**src/rtl/ucie_param_exchange_responder.sv**
```systemverilog
// UCIe parameter-exchange responder.
// Accepts one capability request word, negotiates it against the local caps
// (min width, min speed, AND of protocol masks), answers with an ACK word or
// an all-zero NAK word, and records the negotiated result on ACK.
// Build option: define UCIE_PARAM_RESP_TIMEOUT_EN to bound the time SEND
// waits for tx_ready (RESP_TIMEOUT cycles); otherwise SEND waits forever.
module ucie_param_exchange_responder #(
  parameter int unsigned RESP_TIMEOUT = 32'd100000
) (
  input  logic        clk,
  input  logic        rst_n,
  input  logic        enable,
  input  logic [7:0]  local_width_cap,
  input  logic [7:0]  local_speed_cap,
  input  logic [15:0] local_proto_cap,
  input  logic [31:0] rx_param,
  input  logic        rx_valid,
  output logic        rx_ready,
  output logic [31:0] tx_param,
  output logic        tx_valid,
  input  logic        tx_ready,
  output logic [7:0]  neg_width,
  output logic [7:0]  neg_speed,
  output logic [15:0] neg_proto,
  output logic        neg_valid,
  output logic        param_error,
  output logic [1:0]  error_code,
  output logic [2:0]  resp_state,
  output logic [7:0]  exchange_count
);

  typedef enum logic [2:0] {
    IDLE     = 3'd0,
    WAIT_REQ = 3'd1,
    EVAL     = 3'd2,
    SEND     = 3'd3,
    DONE     = 3'd4,
    ERROR    = 3'd5
  } state_e;

  state_e state_q, state_d;

  logic [31:0] req_q;
  logic [7:0]  width_q, speed_q, width_d, speed_d;
  logic [15:0] proto_q, proto_d;
  logic        ack_q, ack_d;
  logic [7:0]  neg_width_q, neg_speed_q;
  logic [15:0] neg_proto_q;
  logic        neg_valid_q;
  logic        param_error_q;
  logic [1:0]  error_code_q;
  logic [7:0]  exchange_count_q;

  logic accept, eval, ack_hs, nak_hs, timeout_evt;
  logic send_cnt_expired;

  // Negotiation of the captured request against the local capabilities.
  assign width_d = (req_q[31:24] < local_width_cap) ? req_q[31:24] : local_width_cap;
  assign speed_d = (req_q[23:16] < local_speed_cap) ? req_q[23:16] : local_speed_cap;
  assign proto_d = req_q[15:0] & local_proto_cap;
  assign ack_d   = (width_d != 8'd0) && (speed_d != 8'd0) && (proto_d != 16'd0);

`ifdef UCIE_PARAM_RESP_TIMEOUT_EN
  logic [31:0] send_cnt_q;
  logic [32:0] send_cnt_inc;

  assign send_cnt_inc     = {1'b0, send_cnt_q} + 33'd1;
  assign send_cnt_expired = (send_cnt_inc >= {1'b0, RESP_TIMEOUT});

  // Count cycles spent in SEND; held at zero outside SEND so each entry restarts it.
  always_ff @(posedge clk or negedge rst_n) begin
    if (!rst_n)                send_cnt_q <= '0;
    else if (state_q != SEND)  send_cnt_q <= '0;
    else                       send_cnt_q <= send_cnt_inc[31:0];
  end
`else
  assign send_cnt_expired = 1'b0;
`endif

  // State register.
  always_ff @(posedge clk or negedge rst_n) begin
    // NOTE: sequential state is written with non-blocking assignments so every flop samples pre-edge values.
    if (!rst_n) state_q <= IDLE;
    else        state_q <= state_d;
  end

  // Next-state logic and the one-cycle strobes that drive the datapath.
  always_comb begin
    // NOTE: every signal written here gets a default first, so no path can infer a latch.
    state_d     = state_q;
    rx_ready    = 1'b0;
    accept      = 1'b0;
    eval        = 1'b0;
    ack_hs      = 1'b0;
    nak_hs      = 1'b0;
    timeout_evt = 1'b0;
    if (!enable) begin
      state_d = IDLE;
    end else begin
      case (state_q)
        IDLE:     state_d = WAIT_REQ;
        WAIT_REQ,
        DONE: begin
          rx_ready = 1'b1;
          if (rx_valid) begin
            accept  = 1'b1;
            state_d = EVAL;
          end
        end
        EVAL: begin
          eval    = 1'b1;
          state_d = SEND;
        end
        SEND: begin
          // A handshake on the expiry cycle still completes the exchange.
          if (tx_ready) begin
            ack_hs  = ack_q;
            nak_hs  = !ack_q;
            state_d = ack_q ? DONE : ERROR;
          end else if (send_cnt_expired) begin
            timeout_evt = 1'b1;
            state_d     = ERROR;
          end
        end
        ERROR:    state_d = ERROR;
        default:  state_d = IDLE;
      endcase
    end
  end

  // Request capture, negotiated result, status and exchange counter.
  always_ff @(posedge clk or negedge rst_n) begin
    if (!rst_n) begin
      req_q            <= '0;
      width_q          <= '0;
      speed_q          <= '0;
      proto_q          <= '0;
      ack_q            <= 1'b0;
      neg_width_q      <= '0;
      neg_speed_q      <= '0;
      neg_proto_q      <= '0;
      neg_valid_q      <= 1'b0;
      param_error_q    <= 1'b0;
      error_code_q     <= 2'b00;
      exchange_count_q <= '0;
    end else begin
      if (accept) begin
        req_q       <= rx_param;
        neg_valid_q <= 1'b0;
      end
      if (eval) begin
        width_q <= width_d;
        speed_q <= speed_d;
        proto_q <= proto_d;
        ack_q   <= ack_d;
      end
      if (ack_hs) begin
        neg_width_q <= width_q;
        neg_speed_q <= speed_q;
        neg_proto_q <= proto_q;
        neg_valid_q <= 1'b1;
        if (exchange_count_q != 8'hFF) exchange_count_q <= exchange_count_q + 8'd1;
      end
      if (nak_hs) begin
        param_error_q <= 1'b1;
        error_code_q  <= 2'b01;
      end
      if (timeout_evt) begin
        param_error_q <= 1'b1;
        error_code_q  <= 2'b10;
      end
      // Disable abandons the exchange but keeps the lifetime exchange count.
      if (!enable) begin
        neg_valid_q   <= 1'b0;
        param_error_q <= 1'b0;
        error_code_q  <= 2'b00;
      end
    end
  end

  // Response is decoded from the state so reset removes it without a clock edge.
  assign tx_valid       = (state_q == SEND);
  assign tx_param       = (tx_valid && ack_q) ? {width_q, speed_q, proto_q} : 32'h0;
  assign neg_width      = neg_width_q;
  assign neg_speed      = neg_speed_q;
  assign neg_proto      = neg_proto_q;
  assign neg_valid      = neg_valid_q;
  assign param_error    = param_error_q;
  assign error_code     = error_code_q;
  assign resp_state     = state_q;
  assign exchange_count = exchange_count_q;

endmodule
```
**config.mk**
```make
export PLATFORM = ihp-sg13g2
export DESIGN_NAME = ucie_param_exchange_responder
export DESIGN_NICKNAME = d
export VERILOG_FILES = /design/src/rtl/ucie_param_exchange_responder.sv
export SDC_FILE = /design/constraint.sdc
export NUM_CORES = 1
export LEC_CHECK = 0
export BUFFER_PORTS_ARGS = -buffer_cell sg13g2_buf_4
export CELL_PAD_IN_SITES_DETAIL_PLACEMENT = 0
export CELL_PAD_IN_SITES_GLOBAL_PLACEMENT = 1
export CORE_MARGIN = 18
export CORE_UTILIZATION = 46
export DETAILED_ROUTE_END_ITERATION = 12
export HOLD_SLACK_MARGIN = 0.05
export PLACE_DENSITY = 0.88
export RECOVER_POWER = 100
export SYNTH_ARGS = -nofsm -noshare
export SYNTH_HDL_FRONTEND = slang
export SYNTH_SLANG_ARGS = --single-unit
export TNS_END_PERCENT = 10
```
**constraint.sdc**
```tcl
create_clock -name clk -period 2.2 [get_ports clk]
set_input_delay 0.22 -clock clk [delete_from_list [all_inputs] [get_ports clk]]
set_output_delay 0.22 -clock clk [all_outputs]
set_load 0.005 [all_outputs]
```
# After elaboration in Yosys (flattened, before gate mapping)
# Cells that the tools add are included.
op_classes:
  addsub: 1
  n_mul: 0
  div_mod_pow: 0
  order_cmp: 2
  n_eq_ne: 10
  shift: 0
  mux: 28
  bitwise_logic: 1
  n_reduce_logical: 11
op_table:
  columns: ["op", "count"]
  rows:
  - ["$mux 32", 1]
  - ["$mux 1", 19]
  - ["$and 16x16->16", 1]
  - ["$lt 8x8->1", 2]
  - ["$mux 8", 2]
  - ["$reduce_bool 16->1", 1]
  - ["$reduce_bool 8->1", 2]
  - ["$pmux 3 s5", 1]
  - ["$mux 3", 3]
  - ["$add 8x1->8 const B", 1]
  - ["$ne 8x8->1 const B", 1]
  - ["$eq 3x2->1 const B", 2]
  - ["$eq 3x3->1 const B", 2]
  - ["$mux 2", 2]
  - ["$reduce_and 2->1", 2]
  - ["$eq 3x1->1 const B", 1]
  - ["$logic_and 1x1->1", 3]
  - ["$logic_not 3->1", 1]
  - ["$ne 3x1->1 const B", 1]
  - ["$ne 3x2->1 const B", 1]
  - ["$ne 3x3->1 const B", 1]
  - ["$ne 2x1->1 const B", 1]
  - ["$reduce_or 2->1", 1]
  - ["$logic_not 1->1", 1]
word_totals:
  regBits: 112
  latch_bits: 0
  ramBits: 0
  rom_bits: 0
  inputBits: 69
  out_inout_bits: 81
  wordCells: 66
  memories: 0

# Logic depth before layout (Yosys ltp)
# Gate-level depths: netlist (run 1).
depth:
  ltp_word: 7
  ltp_mapped: 10
  mapped_depth_nobuf: 7

# Worst setup path after synthesis (run 1)
# OpenSTA, ideal clock, no wires.
synth_path:
  kind: "reg-to-reg"
  from: "register state_q[1] (netlist: resp_state[1])"
  to: "register exchange_count_q[4] (netlist: exchange_count[4])"
  setup_time_ns: 0.123
  arrival_time_ns: 1.292
  t_required_ns: 2.077
  path_slack_ns: 0.785
  path_stages_with_launch: 11
  path_buffers: 3
  synth_period_minus_slack_ns: 1.415
  cell_sequence: "dfrbpq_1 > nor2b_2 > and2_1 > buf_2 > and4_1 > buf_8 > and2_2 > and3_1 > buf_2 > nand3_1 > xnor2_1"
synth_between:
  elab_chain_cells: 4
synth_rtl:
  columns: ["item", "line", "rtl"]
  rows:
  - ["start: declaration", "41", "state_e state_q, state_d;"]
  - ["start signal: assignment", "84", "else state_q <= state_d;"]
  - ["$eq 3x2->1", null, null]
  - ["net tx_valid", "20", "output logic tx_valid,"]
  - ["$mux 1", "100", "case (state_q)"]
  - ["$mux 1", "97", "if (!enable) begin"]
  - ["$reduce_and 2->1 (no source line)", null, null]
  - ["end signal: assignment", "162", "if (exchange_count_q != 8'hFF) exchange_count_q <= exchange_count_q + 8'd1;"]
  - ["end: declaration", "52", "logic [7:0] exchange_count_q;"]
# The timed path passes the listed nets, and every way through them passes these cells.
# A chain may end at the register's enable or synchronous reset.

# Worst setup path in the final report (run 1)
layout_path:
  from: "register state_q[1] (netlist: resp_state[1])"
  to: "output tx_param[9]"
layout_between:
  elab_chain_cells: 3
layout_rtl:
  columns: ["item", "line", "rtl"]
  rows:
  - ["$eq 3x2->1", "182", "assign tx_valid = (state_q == SEND);"]
  - ["$logic_and 1x1->1", "183", "assign tx_param = (tx_valid && ack_q) ? {width_q, speed_q, proto_q} : 32'h0;"]
  - ["$mux 32", "183", null]
  - ["end: declaration", "19", "output logic [31:0] tx_param,"]
# Every way passes these cells.

==> results.toml, run 1 <==
[die]
die_w_um = 179
initial_utilization_pct = 47.0
dieHeight_um = 179
dieArea_um2 = 32000
taps = 0
rows = 37
io-pin-count = 150
core_um2 = 19900

[grt]
gr-total-overflow = 0
grt_pass1_vias = 4170
track_usage_pct = 8.33
grt_antenna_before_repair = 0
grt_pass1_wl_um = 29700
grt_start_max_net_pins = 17

[timing]
skew_ns = 0.00519
slew_violations = 0
fmax_mhz = 515
drv_fanout = 1
worst-slew-pin-transition_ns = 0.288
fin_crit_ns = 1.94
hold_viol = 0
finalCritPeriodShare_pct = 88.2
setup_viol = 0
tns_ns = 0
relSlewSlack_pct = 88.5
rsz0062_at_grt = "no"

[worst_setup_path]
startpoint_type = "flip-flop"
rrSetupSlack_ns = 0.62
path_max_fanout = 8
required_ns = 1.98
r2r_start = "resp_state[1]$_DFFE_PN0P_"
worst_r2r_endpoint = "neg_speed[1]$_DFFE_PN0P_"
reg2reg_depth = 6
cp.arrival_ns = 1.72
setup.worst_path.class = "reg -> out"
critPathLaunch = "resp_state[1]$_DFFE_PN0P_"
cp-end-kind = "output port"
crit_path_end = "tx_param[9]"

[place]
placed_cells = 631
hpwl_um = 16100
io_buffers = 148
gp_congestion = 0.515

[clock_network]
clk_path_buf_depth = 2
cts_buffers = 17
htreeDepth = 4
cts.clk_slew.worst_paths_ns = 0.03
cts-resized-gates = 0
cts_root_buf = "buf_8"
cts-hold-fix-buffers = 0
cts_setup_buffers = 0
insertion_delay_ns = 0.30
cts_sinks = 110
cts_tree = "done"

[status]
status = "finished, violations left"
violations = "max-fanout violations"

[logic_synthesis]
synth_most_common_cell = "dfrbpq_1"
synth_seq_cells = 110
syn_inst = 469
ys_seq_area_share_pct = 57.4
ys_top_cells_by_area = "dfrbpq_1 57%, mux2_1 17%, nand2_1 4.3%, and2_1 3.4%, o21ai_1 3.2%"
ys.flop_type = "dfrbpq_1"
synth_cell_type_count = 30
yosys_warnings = 1
synth_top_cell_by_area = "dfrbpq_1"
synth_fp_nets = 538
synth_commonest_cells = "110 x dfrbpq_1, 90 x mux2_1, 56 x nand2_1"
synth_area_um2 = 9380
synth_top_area_share_pct = 57.4
syn_area_per_cell_um2 = 20.0

[layout]
multiInputGateArea_um2 = 3660
fillers = 979
drive_gt1_share_pct = 13.4
seq_area_um2 = 5390
nets = 719
syn_to_final_growth_pct = 31.1
n_antenna_cell = 0
instances_no_fill = 650

[drt]
wl_per_cell_um = 30.0
route.detailed.drc = 0
viasPerCell = 5.89
ant_nets = 0
drt-initial-drc-count = 154
routed_wirelength_um = 19500
vias = 3826
drtPass1Iterations = 4

[run]
cap_violations = 0

[power_and_ir_drop]
ir_drop_uv = 10400
p_per_area_nw_per_um2 = 526
cellLeakagePower_nw = 570

[worst_hold_path]
hold_class = "in -> reg"
registers in the layout, indices dropped and copies added (netlist names), 3 cells and up:
signal,count
exchange_count,8
neg_proto,16
neg_speed,8
neg_width,8
proto_q,16
req_q,32
resp_state,3
speed_q,8
width_q,8
cell type report:
cell class	count	area share [%]
inverters	19	0.841
multi-input cells	313	29.8
clock inverters	2	0.0885
flip-flops and latches	110	43.8
clock buffers	17	6.09
tie cells	1	0.0590
repair buffers	188	19.4
layer usage:
metal / GRT usage, % / wire [um] / up-vias
Metal2: 20.5 / 10600 / 1732
Metal5: 0 / 0 / -
Metal4: 0 / 177 / 0
Metal3: 13.5 / 8670 / 41
Metal1: - / - / 2053
power breakdown:
part	total [W]	internal [W]	switching, W
clock network	0.00165	0.00109	0.000558
logic	0.000979	0.000588	0.000391
registers	0.00384	0.00352	0.000321
total	0.00647	0.00520	0.00127
critical path, stage by stage (launching register included):
cell and delay [ns]:
dfrbpq_1 0.23, nor2b_1 0.20, and2_1 0.16, and2_1 0.17
buf_1 0.16, buf_1 0.18, and2_1 0.12, dlygate4sd2_1 0.19
worst min-delay path by stage:
stage                                  from                      end  slack (ns)  cells after the start
floorplan            speed_q[7]$_DFFE_PN0P_   speed_q[7]$_DFFE_PN0P_        0.27                      2
global placement     proto_q[3]$_DFFE_PN0P_   proto_q[3]$_DFFE_PN0P_        0.28                      2
detailed placement  proto_q[11]$_DFFE_PN0P_  proto_q[11]$_DFFE_PN0P_        0.29                      2
CTS                             rx_param[5]     req_q[5]$_DFFE_PN0P_        0.09                      2
global route                   rx_param[31]    req_q[31]$_DFFE_PN0P_        0.09                      2
finish                          rx_param[5]     req_q[5]$_DFFE_PN0P_        0.12                      2
cells by family after synthesis:
logic type / after synthesis / synth area share (%)
muxes: 90 / 17.4
xor gates and xnor gates: 7 / 1.08
DFF: 110 / 57.4
AOI/OAI and AO/OA: 63 / 6.65
other: 1 / 0.0774
buffers and inverters: 45 / 3.38
and+or+nand+nor: 153 / 13.9
layout by cell type (no fill, tap or decap), drive strengths merged, types with 11 or more instances in the layout:
cell type / instances
a21oi: 15
and2: 36
buf: 135
dfrbpq: 110
dlygate4sd2: 67
inv: 21
mux2: 90
nand2: 56
nor2: 16
nor2b: 11
o21ai: 33
stage by stage:
| stage | instance area [um^2] | setup WS (ns) | hold slack (ns) | total power (W) | util [%] |
|---|---|---|---|---|---|
| 3_5_place_dp | 11600 | 0.656 | 0.292 | 0.00490 | 58.2 |
| 5_1_grt | 12300 | 0.105 | 0.0946 | 0.00674 | 61.7 |
| 4_1_cts | 12400 | 0.331 | 0.0946 | 0.00655 | 62.1 |
| 3_3_place_gp | 11600 | 0.706 | 0.282 | 0.00484 | 58.2 |
| 6_report | 12300 | 0.260 | 0.117 | 0.00647 | 61.7 |
| 2_1_floorplan | 9380 | 0.785 | 0.271 | 0.00441 | - |
Note: power is estimated with default switching activity, not from simulation.
==> run 2, diff against run 1 <==
==> constraint.sdc (replaced) <==
create_clock -name clk -period 2.5 [get_ports clk]
set_input_delay 0.25 -clock clk [delete_from_list [all_inputs] [get_ports clk]]
set_output_delay 0.25 -clock clk [all_outputs]
set_load 0.005 [all_outputs]
==> run 2 against run 1 <==
The run still ends with max-fanout violations unresolved. Worst hold slack improved by 0.022 ns. Register-to-register slack better by 0.28 ns. Sequential cell count did not move. Global-route usage about the same. Sequential power down 12%. Final cell count stayed put. Clock power is 13% lower. Sequential share of layout area shrank 0.052 points. Final area grew 0.12%. Non-clock buffer count is the same. Critical path type unchanged. Critical endpoint is now tx_param[20]. Highest routed layer unchanged.
==> results.toml, run 2 (synthesized netlist as in run 1, its figures left out) <==
[status]
status = "finished, violations left"
violations = "max-fanout violations"

[power_and_ir_drop]
internal_power_w = 0.00458
cellLeakagePower_nw = 568
ir_drop_uv = 6760
p_switching_w = 0.00109
pwr-share-clk_pct = 25.4
swShare_pct = 19.3
p_per_area_nw_per_um2 = 461
combPwrFrac_pct = 15.1
p_seq_share_pct = 59.5

[grt]
track_usage_pct = 8.30
grt_pass1_vias = 4129
gr-total-overflow = 0
grt_pass1_wl_um = 29700
grt_antenna_before_repair = 0
grt_start_max_net_pins = 17

[layout]
n_antenna_cell = 0
drive_gt1_share_pct = 12.9
largest_reg_flops = 32
syn_to_final_growth_pct = 31.3
layout.cells.most_common = "dfrbpq_1"
utilization_pct = 61.8
regMostFlops = "req_q"
instances_no_fill = 650
final_cell_mix = "110 x dfrbpq_1, 90 x mux2_1, 75 x dlygate4sd2_1"
nets = 719

[clock_network]
htreeDepth = 4
cts.clk_slew.worst_paths_ns = 0.03
cts_tree = "done"
cts-hold-fix-buffers = 0
cts_root_buf = "buf_8"
cts_setup_buffers = 0
insertion_delay_ns = 0.29
cts_buffers = 17
clk_path_buf_depth = 2
cts-resized-gates = 0
cts_sinks = 110

[drt]
ant_nets = 0
routed_wirelength_um = 19200
routed.top_layer = "Metal4"
dr_wl_metal4_um = 176
drtPass1Iterations = 4
vias = 3819
metal3_length_um = 8650
wl_per_cell_um = 29.5
drt-initial-drc-count = 168
drt-metal2-wl_um = 10400
route.detailed.drc = 0
viasPerCell = 5.88

[place]
io_buffers = 148
gp_congestion = 0.511
hpwl_um = 16100
placed_cells = 631

[timing]
drv_fanout = 1
fmax_mhz = 497
relSlewSlack_pct = 83.5
setup_viol = 0
tns_ns = 0
hold_ws_ns = 0.139
slew_violations = 0
skew_ns = 0.00732
finalCritPeriodShare_pct = 80.4
hold_viol = 0
worst-slew-pin-transition_ns = 0.414
fin_crit_ns = 2.01
rsz0062_at_grt = "no"

[die]
dieHeight_um = 179
taps = 0
io-pin-count = 150
rows = 37
dieArea_um2 = 32000
core_um2 = 19900
die_w_um = 179
initial_utilization_pct = 47.0

[worst_setup_path]
cp-end-kind = "output port"
worst_r2r_endpoint = "neg_speed[3]$_DFFE_PN0P_"
required_ns = 2.25
rrSetupSlack_ns = 0.90
max_stage_delay_ns = 0.24
crit_slowest_cell = "dfrbpq_1"
setup.worst_path.class = "reg -> out"
cp_top_family = "simple AND/OR/NAND/NOR gates"
path_cells = "nor2b_1 -> and2_1 -> and2_1 -> buf_1 -> buf_1 -> and2_1 -> dlygate4sd2_1"
critPathBufInv = 3
path_max_fanout = 8
crit_path_frequent_cell = "and2_1"
cp.depth = 7
r2r_start = "resp_state[1]$_DFFE_PN0P_"
cp.arrival_ns = 1.76
reg2reg_depth = 6
startpoint_type = "flip-flop"

[worst_hold_path]
hp-start = "enable"
hold_path_depth = 3
worstHoldEndpoint = "neg_valid$_DFFE_PN0P_"
hold_class = "in -> reg"

[run]
cap_violations = 0
-- run 2: stage by stage --
| step | area (um^2) | setup slack (ns) | power [W] |
|---|---|---|---|
| floorplan | 9380 | 1.09 | 0.00388 |
| global placement | 11600 | 0.988 | 0.00426 |
| detailed placement | 11600 | 0.927 | 0.00430 |
| CTS | 12400 | 0.594 | 0.00574 |
| global route | 12300 | 0.322 | 0.00592 |
| finish | 12300 | 0.489 | 0.00567 |
-- run 2: power groups by stage --
stage	registers (W)	logic, W	clock network, W
floorplan	0.00329	0.000588	0
global placement	0.00340	0.000859	0
detailed placement	0.00342	0.000882	0
CTS	0.00339	0.000889	0.00146
global route	0.00344	0.000952	0.00153
finish	0.00338	0.000856	0.00144
-- run 2: cell type report --
type / instances / area, um^2
clock inverters: 2 / 10.9
clock buffers: 17 / 749
flip-flops and latches: 110 / 5390
inverters: 19 / 103
repair buffers: 188 / 2400
tie cells: 1 / 7.26
fillers: 977 / 7620
multi-input cells: 313 / 3660
-- run 2: tightest hold or removal path: cells and delay by family --
kind                   cells  cell delay (ns)
and+or+nand+nor            2             0.09
buffers and inverters      1             0.06
-- run 2: worst max path at each step --
stage / start / end / slack [ns]
2_1_floorplan: resp_state[1]$_DFFE_PN0P_ / exchange_count[4]$_DFFE_PN0P_ / 1.09
3_3_place_gp: enable / req_q[18]$_DFFE_PN0P_ / 0.99
3_5_place_dp: enable / req_q[17]$_DFFE_PN0P_ / 0.93
4_1_cts: resp_state[1]$_DFFE_PN0P_ / tx_param[13] / 0.59
5_1_grt: resp_state[1]$_DFFE_PN0P_ / tx_param[20] / 0.32
6_report: resp_state[1]$_DFFE_PN0P_ / tx_param[20] / 0.49
-- run 2: per-layer routing --
layer	GRT usage (%)	vias to the layer above
Metal3	13.6	35
Metal4	0	0
Metal2	20.3	1726
Metal5	0	-
Metal1	-	2058
==> run 3, diff against run 2 <==
--- a/config.mk
+++ b/config.mk
@@ -9,10 +9,10 @@
 export CELL_PAD_IN_SITES_DETAIL_PLACEMENT = 0
 export CELL_PAD_IN_SITES_GLOBAL_PLACEMENT = 1
 export CORE_MARGIN = 18
-export CORE_UTILIZATION = 46
+export CORE_UTILIZATION = 43
 export DETAILED_ROUTE_END_ITERATION = 12
 export HOLD_SLACK_MARGIN = 0.05
-export PLACE_DENSITY = 0.88
+export PLACE_DENSITY = 0.83
 export RECOVER_POWER = 100
 export SYNTH_ARGS = -nofsm -noshare
 export SYNTH_HDL_FRONTEND = slang
==> constraint.sdc (replaced) <==
create_clock -name clk -period 2.1 [get_ports clk]
set_input_delay 0.21 -clock clk [delete_from_list [all_inputs] [get_ports clk]]
set_output_delay 0.21 -clock clk [all_outputs]
set_load 0.005 [all_outputs]
==> run 3 against run 2 <==
The flow still finishes with violations (max-fanout violations). Final area rose by 0.31%. Sequential cell count unchanged. Sequential share of layout area fell by 0.13 points. Core utilization fell by 3.4 points. Critical path type unchanged. Critical endpoint is now tx_param[15]. Largest power group unchanged.
==> results.toml, run 3 (synthesized netlist as in run 1, its figures left out) <==
[status]
status = "finished, violations left"
violations = "max-fanout violations"

[clock_network]
cts-hold-fix-buffers = 0
htreeDepth = 4
insertion_delay_ns = 0.29
cts-resized-gates = 0
cts_setup_buffers = 0
cts_sinks = 110
cts_tree = "done"
cts.clk_slew.worst_paths_ns = 0.03
cts_root_buf = "buf_8"
clk_path_buf_depth = 2
cts_buffers = 17

[layout]
syn_to_final_growth_pct = 31.7
final_cell_mix = "110 x dfrbpq_1, 90 x mux2_1, 76 x buf_4"
instances_no_fill = 657
utilization_pct = 58.4
n_antenna_cell = 0
largest_reg_flops = 32
layout.cells.most_common = "dfrbpq_1"
nets = 726
fillers = 1088
drive_gt1_share_pct = 14.3
regMostFlops = "req_q"

[drt]
routed_wirelength_um = 19500
drt-initial-drc-count = 150
route.detailed.drc = 0
drt-metal2-wl_um = 11100
routed.top_layer = "Metal4"
wl_per_cell_um = 29.7
drtPass1Iterations = 4
metal3_length_um = 8120
viasPerCell = 5.82
vias = 3827
dr_wl_metal4_um = 341
ant_nets = 0

[worst_setup_path]
max_stage_delay_ns = 0.24
crit_path_frequent_cell = "and2_1"
rrSetupSlack_ns = 0.55
cp_top_family = "simple AND/OR/NAND/NOR gates"
crit_slowest_cell = "dfrbpq_1"
setup.worst_path.class = "reg -> out"
critPathBufInv = 2
startpoint_type = "flip-flop"
cp.arrival_ns = 1.60
reg2reg_depth = 6
worst_r2r_endpoint = "neg_speed[7]$_DFFE_PN0P_"
path_cells = "nor2b_1 -> and2_1 -> and2_1 -> buf_1 -> and2_1 -> dlygate4sd2_1"
cp-end-kind = "output port"
path_max_fanout = 7
required_ns = 1.89
critPathLaunch = "resp_state[1]$_DFFE_PN0P_"
r2r_start = "resp_state[1]$_DFFE_PN0P_"

[place]
gp_congestion = 0.525
preCtsSetupSlack_ns = 0.565
placed_cells = 638
hpwl_um = 16000
io_buffers = 148

[die]
dieHeight_um = 184
die_w_um = 184
initial_utilization_pct = 44.3
core_um2 = 21200
taps = 0
rows = 38
dieArea_um2 = 33700
io-pin-count = 150

[grt]
grt_antenna_before_repair = 0
gr-total-overflow = 0
grt_pass1_wl_um = 29900
grt_pass1_vias = 4227
grt_start_max_net_pins = 17
track_usage_pct = 7.90

[run]
cap_violations = 0

[timing]
fmax_mhz = 552
hold_viol = 0
setup_ws_ns = 0.287
slew_violations = 0
setup_viol = 0
finalCritPeriodShare_pct = 86.3
rsz0062_at_grt = "no"
drv_fanout = 1
relSlewSlack_pct = 90.0
skew_ns = 0.00554
worst-slew-pin-transition_ns = 0.250
tns_ns = 0
fin_crit_ns = 1.81

[power_and_ir_drop]
p_per_area_nw_per_um2 = 548
cellLeakagePower_nw = 641
ir_drop_uv = 9570

[worst_hold_path]
hold_path_depth = 2
worstHoldEndpoint = "req_q[9]$_DFFE_PN0P_"
hp-start = "rx_param[9]"
hold_class = "in -> reg"
-- run 3: worst max-delay path by stage --
| stage | to | depth (start not counted) | slack (ns) |
|---|---|---|---|
| after floorplan | exchange_count[4]$_DFFE_PN0P_ | 10 | 0.69 |
| after CTS | tx_param[12] | 7 | 0.28 |
| after detailed placement | neg_speed[5]$_DFFE_PN0P_ | 6 | 0.57 |
| final | tx_param[15] | 6 | 0.29 |
| after global routing | tx_param[17] | 7 | 0.10 |
| after global placement | neg_speed[1]$_DFFE_PN0P_ | 6 | 0.66 |
-- run 3: area by class of cell --
cell class	instances	area, um^2	area share (%)
flip-flops and latches	110	5390	43.6
repair buffers	195	2430	19.7
multi-input cells	313	3660	29.6
inverters	19	103	0.837
clock buffers	17	749	6.07
tie cells	1	7.26	0.0587
clock inverters	2	10.9	0.0881
-- run 3: through the flow --
stage	power (W)	hold slack [ns]	instance area (um^2)
2_1_floorplan	0.00462	0.271	9380
3_3_place_gp	0.00507	0.283	11700
3_5_place_dp	0.00512	0.288	11700
4_1_cts	0.00686	0.0857	12400
5_1_grt	0.00706	0.0741	12400
6_report	0.00677	0.106	12400
-- run 3: layer usage --
layer / up-vias / global-route usage, %
Metal4: 0 / 0.266
Metal5: - / 0
Metal3: 38 / 11.7
Metal1: 2069 / -
Metal2: 1720 / 20.7
-- run 3: power breakdown --
group	internal, W	switching (W)
logic	0.000619	0.000409
registers	0.00369	0.000317
clock network	0.00114	0.000589
total	0.00545	0.00132
